--- config.mk ---
export PLATFORM = ihp-sg13g2
export DESIGN_NAME = fir_circmem_mc_flat
export DESIGN_NICKNAME = d
export VERILOG_FILES = /design/src/rtl/fir_circmem_mc_if.sv /design/src/rtl/fir_circmem_mc.sv /design/src/flat_wrapper.sv
export SDC_FILE = /design/constraint.sdc
export NUM_CORES = 2
export LEC_CHECK = 0
export CORE_ASPECT_RATIO = 0.7
export CORE_UTILIZATION = 25
export DETAILED_ROUTE_END_ITERATION = 6
export DONT_BUFFER_PORTS = 1
export PLACE_DENSITY_LB_ADDON = 0.3
export SYNTH_ARGS = -nofsm -noshare
export SYNTH_HDL_FRONTEND = slang
export SYNTH_SLANG_ARGS = --single-unit
--- constraint.sdc ---
create_clock -name clk -period 1.8 [get_ports clk]
set_input_delay 0.09 -clock clk [delete_from_list [all_inputs] [get_ports clk]]
set_output_delay 0.09 -clock clk [all_outputs]
set_load 0.02 [all_outputs]
--- src/rtl/fir_circmem_mc_if.sv ---
// Bus bundle for fir_circmem_mc: frame input side and history-stream output side.
// Parameters must match those of the fir_circmem_mc instance it is bound to.
interface fir_circmem_mc_if #(
   parameter int unsigned DWIDTH = 16,
   parameter int unsigned AWIDTH = 6,
   parameter int unsigned NCH    = 2
);
   localparam int unsigned CHW = (NCH > 1) ? $clog2(NCH) : 1;

   logic                    clr;
   logic                    din_vld;
   logic [NCH*DWIDTH-1:0]   din;
   logic [AWIDTH-1:0]       taps_m1;
   logic [DWIDTH-1:0]       dout;
   logic [CHW-1:0]          dout_ch;
   logic [AWIDTH-1:0]       dout_tap;
   logic                    drdy;
   logic                    dfirst;
   logic                    dlast;
   logic                    busy;
   logic                    ovf;

   modport master (
      output clr, din_vld, din, taps_m1,
      input  dout, dout_ch, dout_tap, drdy, dfirst, dlast, busy, ovf
   );

   modport slave (
      input  clr, din_vld, din, taps_m1,
      output dout, dout_ch, dout_tap, drdy, dfirst, dlast, busy, ovf
   );
endinterface

--- src/rtl/fir_circmem_mc.sv ---
// Multi-channel circular sample history: one frame write, then streams the newest
// taps_m1+1 samples of every channel, newest first, one word per clock.
module fir_circmem_mc #(
   parameter int unsigned DWIDTH = 16,
   parameter int unsigned AWIDTH = 6,
   parameter int unsigned NCH    = 2
) (
   input logic             clk,
   input logic             rst_n,
   fir_circmem_mc_if.slave bus
);
   localparam int unsigned CHW   = (NCH > 1) ? $clog2(NCH) : 1;
   localparam int unsigned DEPTH = 2 ** AWIDTH;

   typedef enum logic [0:0] {StIdle, StRun} state_t;

   logic [DWIDTH-1:0] mem [NCH][DEPTH];

   state_t            state_q;
   logic [AWIDTH-1:0] wp_q, base_q, ntap_q, k_q;
   logic [CHW-1:0]    ch_q;
   logic [AWIDTH:0]   fill_q;
   logic [DWIDTH-1:0] dout_q;
   logic [CHW-1:0]    dout_ch_q;
   logic [AWIDTH-1:0] dout_tap_q;
   logic              drdy_q, dfirst_q, dlast_q, ovf_q;

   logic [AWIDTH-1:0] rd_addr;
   logic              last_tap, last_beat, accept;

   // Ring walks backwards from the newest sample; full-depth runs end at base+1.
   assign rd_addr   = base_q - k_q;
   assign last_tap  = (k_q == ntap_q);
   assign last_beat = last_tap && (ch_q == CHW'(NCH - 1));
   assign accept    = (state_q == StIdle) && bus.din_vld && !bus.clr;

   always_ff @(posedge clk) begin
      if (accept) begin
         for (int unsigned c = 0; c < NCH; c++) begin
            mem[c][wp_q] <= bus.din[c*DWIDTH +: DWIDTH];
         end
      end
   end

   always_ff @(posedge clk or negedge rst_n) begin
      if (!rst_n) begin
         state_q    <= StIdle;
         wp_q       <= '0;
         base_q     <= '0;
         ntap_q     <= '0;
         k_q        <= '0;
         ch_q       <= '0;
         fill_q     <= '0;
         dout_q     <= '0;
         dout_ch_q  <= '0;
         dout_tap_q <= '0;
         drdy_q     <= 1'b0;
         dfirst_q   <= 1'b0;
         dlast_q    <= 1'b0;
         ovf_q      <= 1'b0;
      end else if (bus.clr) begin
         // Memory is left alone; fill=0 masks whatever it still holds.
         state_q  <= StIdle;
         wp_q     <= '0;
         fill_q   <= '0;
         ovf_q    <= 1'b0;
         drdy_q   <= 1'b0;
         dfirst_q <= 1'b0;
         dlast_q  <= 1'b0;
      end else if (state_q == StIdle) begin
         drdy_q   <= 1'b0;
         dfirst_q <= 1'b0;
         dlast_q  <= 1'b0;
         if (bus.din_vld) begin
            base_q <= wp_q;
            wp_q   <= wp_q + 1'b1;
            if (fill_q != (AWIDTH + 1)'(DEPTH)) fill_q <= fill_q + 1'b1;
            ntap_q  <= bus.taps_m1;
            k_q     <= '0;
            ch_q    <= '0;
            state_q <= StRun;
         end
      end else begin
         if (bus.din_vld) ovf_q <= 1'b1;
         dout_q     <= ({1'b0, k_q} >= fill_q) ? '0 : mem[ch_q][rd_addr];
         dout_ch_q  <= ch_q;
         dout_tap_q <= k_q;
         drdy_q     <= 1'b1;
         dfirst_q   <= (ch_q == '0) && (k_q == '0);
         dlast_q    <= last_beat;
         if (last_tap) begin
            k_q  <= '0;
            ch_q <= ch_q + 1'b1;
         end else begin
            k_q <= k_q + 1'b1;
         end
         if (last_beat) state_q <= StIdle;
      end
   end

   assign bus.dout     = dout_q;
   assign bus.dout_ch  = dout_ch_q;
   assign bus.dout_tap = dout_tap_q;
   assign bus.drdy     = drdy_q;
   assign bus.dfirst   = dfirst_q;
   assign bus.dlast    = dlast_q;
   assign bus.ovf      = ovf_q;
   assign bus.busy     = (state_q == StRun);
endmodule

--- src/flat_wrapper.sv ---
// flat-port wrapper written by rule: the top's interface ports become plain ports
module fir_circmem_mc_flat 
#(
   parameter int unsigned DWIDTH = 16,
   parameter int unsigned AWIDTH = 6,
   parameter int unsigned NCH    = 2
)
  (clk, rst_n, bus_clr, bus_din_vld, bus_din, bus_taps_m1, bus_dout, bus_dout_ch, bus_dout_tap, bus_drdy, bus_dfirst, bus_dlast, bus_busy, bus_ovf);
  fir_circmem_mc_if #(.DWIDTH(DWIDTH), .AWIDTH(AWIDTH), .NCH(NCH)) bus_i ();
  input logic clk;
  input logic rst_n;
  input wire logic [$bits(bus_i.clr)-1:0] bus_clr;
  input wire logic [$bits(bus_i.din_vld)-1:0] bus_din_vld;
  input wire logic [$bits(bus_i.din)-1:0] bus_din;
  input wire logic [$bits(bus_i.taps_m1)-1:0] bus_taps_m1;
  output wire logic [$bits(bus_i.dout)-1:0] bus_dout;
  output wire logic [$bits(bus_i.dout_ch)-1:0] bus_dout_ch;
  output wire logic [$bits(bus_i.dout_tap)-1:0] bus_dout_tap;
  output wire logic [$bits(bus_i.drdy)-1:0] bus_drdy;
  output wire logic [$bits(bus_i.dfirst)-1:0] bus_dfirst;
  output wire logic [$bits(bus_i.dlast)-1:0] bus_dlast;
  output wire logic [$bits(bus_i.busy)-1:0] bus_busy;
  output wire logic [$bits(bus_i.ovf)-1:0] bus_ovf;
  assign bus_i.clr = bus_clr;
  assign bus_i.din_vld = bus_din_vld;
  assign bus_i.din = bus_din;
  assign bus_i.taps_m1 = bus_taps_m1;
  assign bus_dout = bus_i.dout;
  assign bus_dout_ch = bus_i.dout_ch;
  assign bus_dout_tap = bus_i.dout_tap;
  assign bus_drdy = bus_i.drdy;
  assign bus_dfirst = bus_i.dfirst;
  assign bus_dlast = bus_i.dlast;
  assign bus_busy = bus_i.busy;
  assign bus_ovf = bus_i.ovf;
  fir_circmem_mc #(.DWIDTH(DWIDTH), .AWIDTH(AWIDTH), .NCH(NCH)) u_core (.clk(clk), .rst_n(rst_n), .bus(bus_i));
endmodule
==> metrics <==
status=finished with violations; failing checks=fanout limit, setup timing; flops & latches, synth=2,108; CTS tree=done; grt ovf=0; gate count after technology mapping=5,918; GRT Util Overall=0.0649; first-pass GRT wire length=566,000 um; Avg Inst Size Synth=approximately 30 um^2; drt drc=0; Taps Inserted=0; via count=54,700; share of cells above drive strength 1=0.129; CTS Buffer Depth=4; VDD IR max=about 0.018 V; Crit path arrival time=~2.5 ns; # IOs=70; Rows=186; Slew @ Worst Pin=0.700 ns; RSZ-0062 raised after global routing=true; mapped cell area=approximately 180,000 um^2; Setup WS pre-CTS=-0.839 ns; number of max-cap violations=0; endpoints failing hold=0; ys flop type=dfrbpq_1; largest net degree at the start of global routing=65; maximum achievable frequency=449 MHz; wire per inst=46.5 um; synth warn=1; H-Tree Depth=6; Critical Path RT=2.09 ns; ANT nets after route=0; crit-path max FO=4; top-count cell post-synth=mux2_1; Nets=8,985; Syn-to-layout area delta=24.3%; post-synth top area share=0.579; Core Region=709,000 um^2; largest cells by area after synthesis=dfrbpq_1, mux2_1, mux4_1, buf_8, buf_4; max_slew headroom=0.721; full die area=approximately 770,000 um^2; Final Critical Period=2.23 ns; Vias per Instance=6.06; Placer Congestion=0.438; later-pin clock latency in the skew report=0.45 ns; number of port buffers=0; Tcrit/Tclk final=1.24; post-synth cell types=37; Slowest cell on crit path=mux4_1; P per Cell Area=605 nW/um^2; routed wire length=419,000 um; clk_skew=0.0216 ns; clock slew at reported path FFs=about 0.03 ns; DRT Pass-1 Iters=4; clock sink count=2,108; Leak=32,200 nW; CP Cell Sequence=nand2b_2 -> a21oi_2 -> xor2_1 -> buf_8 -> buf_8 -> buf_16 -> buf_16 -> buf_16 -> mux4_1 -> mux2_2 -> a22oi_1 -> nand3_1; count of final max-slew check failures=0; cell taking the most area after synthesis=dfrbpq_1; HP Class=in -> reg; Initial Util=0.251; Startpoint Class=flop; most used cell, CP=buf_16; die width=1040 um; CP endpoint kind=flop; sequential element share of the synthesized area=0.579; chip height=742 um; CTS buffer count=around 340; dpl hpwl=285,000 um; vias in the first global route=61,100; Design Power=0.134 W; initial antenna violation count=32; root buffer cell=buf_16; Fillers=around 44,000; WS Path Type=reg -> reg; initial DRC count=1,822; WHS=0.227 ns; Final setup viols=16; max-fanout violation count=1; commonest cells in the netlist=mux2_1, dfrbpq_1, mux4_1, buf_1, buf_4; CP max stage delay=0.33 ns; Setup WS post-layout=-0.427 ns
==> layer usage <==
| layer | track usage | routed length [um] | part of all wire |
|---|---|---|---|
| Metal2 | 0.133 | 198000 | 0.47 |
| Metal3 | 0.126 | 218000 | 0.52 |
| Metal4 | 0.0000882 | 2850 | 0.0068 |
| Metal5 | 0 | 316 | 0.00075 |
==> metrics by stage <==
step | std cells | util | instance area [um^2] | TNS [ns]
after detailed placement | 8262 | 0.281 | 200000 | -12.53
after floorplan | 7965 | - | 193000 | 0
after global routing | 9007 | 0.312 | 222000 | -7.61
after global placement | 8242 | 0.281 | 199000 | -9.01
after CTS | 8750 | 0.309 | 219000 | -23.31
final | 9012 | 0.312 | 222000 | -4.76
==> where the power goes <==
group	total, W	switching, W	internal [W]
clock network	0.0474	0.0157	0.0317
logic	0.0217	0.00779	0.0139
registers	0.0651	0.000398	0.0647
total	0.134	0.0239	0.110
==> registers in the layout, indices dropped and copies added (netlist names), 6 cells and up <==
register,cells
u_core.ntap_q,6
u_core.wp_q,6
u_core.k_q,6
u_core.base_q,6
u_core.fill_q,7
u_core.bus.dout,16
u_core.bus.dout_tap,6
u_core.mem,2048
==> path summary, 6_finish.rpt <==
path                              startpoint                  to  slack (ns)  depth (start not counted)
max                         u_core.base_q[0]  u_core.bus.dout[1]       -0.43                         12
min                                  bus_clr      u_core.wp_q[2]        0.23                          2
max reg2reg                 u_core.base_q[0]  u_core.bus.dout[1]       -0.43                         12
min reg2reg                u_core.mem[0][89]   u_core.mem[0][89]        0.31                          1
max in group asynchronous              rst_n    u_core.bus.dlast        0.17                          6
min in group asynchronous              rst_n      u_core.wp_q[5]        0.77                          2
==> cell usage in the layout (no fill, tap or decap), drive strengths merged, types with 15 or more instances in the layout <==
master       instances
dlygate4sd3         63
buf               1698
o21ai               15
mux4               640
mux2              2127
tiehi             2048
nand3               21
nand2               86
xnor2               21
a22oi               32
dfrbpq            2108
nor2                51
==> area by class of cell <==
cell class                      instances  area, um^2  area share
Antenna cell                           14        76.2    0.000344
Clock buffer                          393       17800      0.0804
Clock inverter                          1        10.9   0.0000491
Inverter                               10        56.2    0.000254
Multi-Input combinational cell       3069       65900       0.297
Sequential cell                      2108      103000       0.466
Tie cell                             2048       14900      0.0671
Timing Repair Buffer                 1369       19600      0.0885
==> critical path, delay by kind of cell (launching register included) <==
family | cells | cell delay (ns)
buf+inv | 5 | 0.45
simple gates | 2 | 0.26
mux | 2 | 0.54
compound gates | 2 | 0.40
xor+xnor | 1 | 0.18
flops | 1 | 0.20
==> timing repair <==
item	4_1_cts	5_1_grt
setup buffers	35	22
pin swaps	26	21
setup endpoints to repair	139	529
hold endpoints to repair	1258	0
resized for setup	80	66
hold buffers	64	0
gates cloned	0	0
==> kinds of logic (layout without fill, tap and decap cells) <==
| family | count (synthesis) | after routing | share of synthesized area |
|---|---|---|---|
| AO/OA/AOI/OAI | 55 | 55 | 0.00320 |
| multiplexers | 2767 | 2767 | 0.353 |
| flip-flops | 2108 | 2108 | 0.579 |
| XOR/XNOR | 32 | 32 | 0.00260 |
| other | 1 | 2062 | 0.0000407 |
| AND/OR/NAND/NOR | 215 | 215 | 0.0103 |
| buffers and inverters | 740 | 1773 | 0.0519 |
Note: power is estimated with default switching activity, not from simulation.
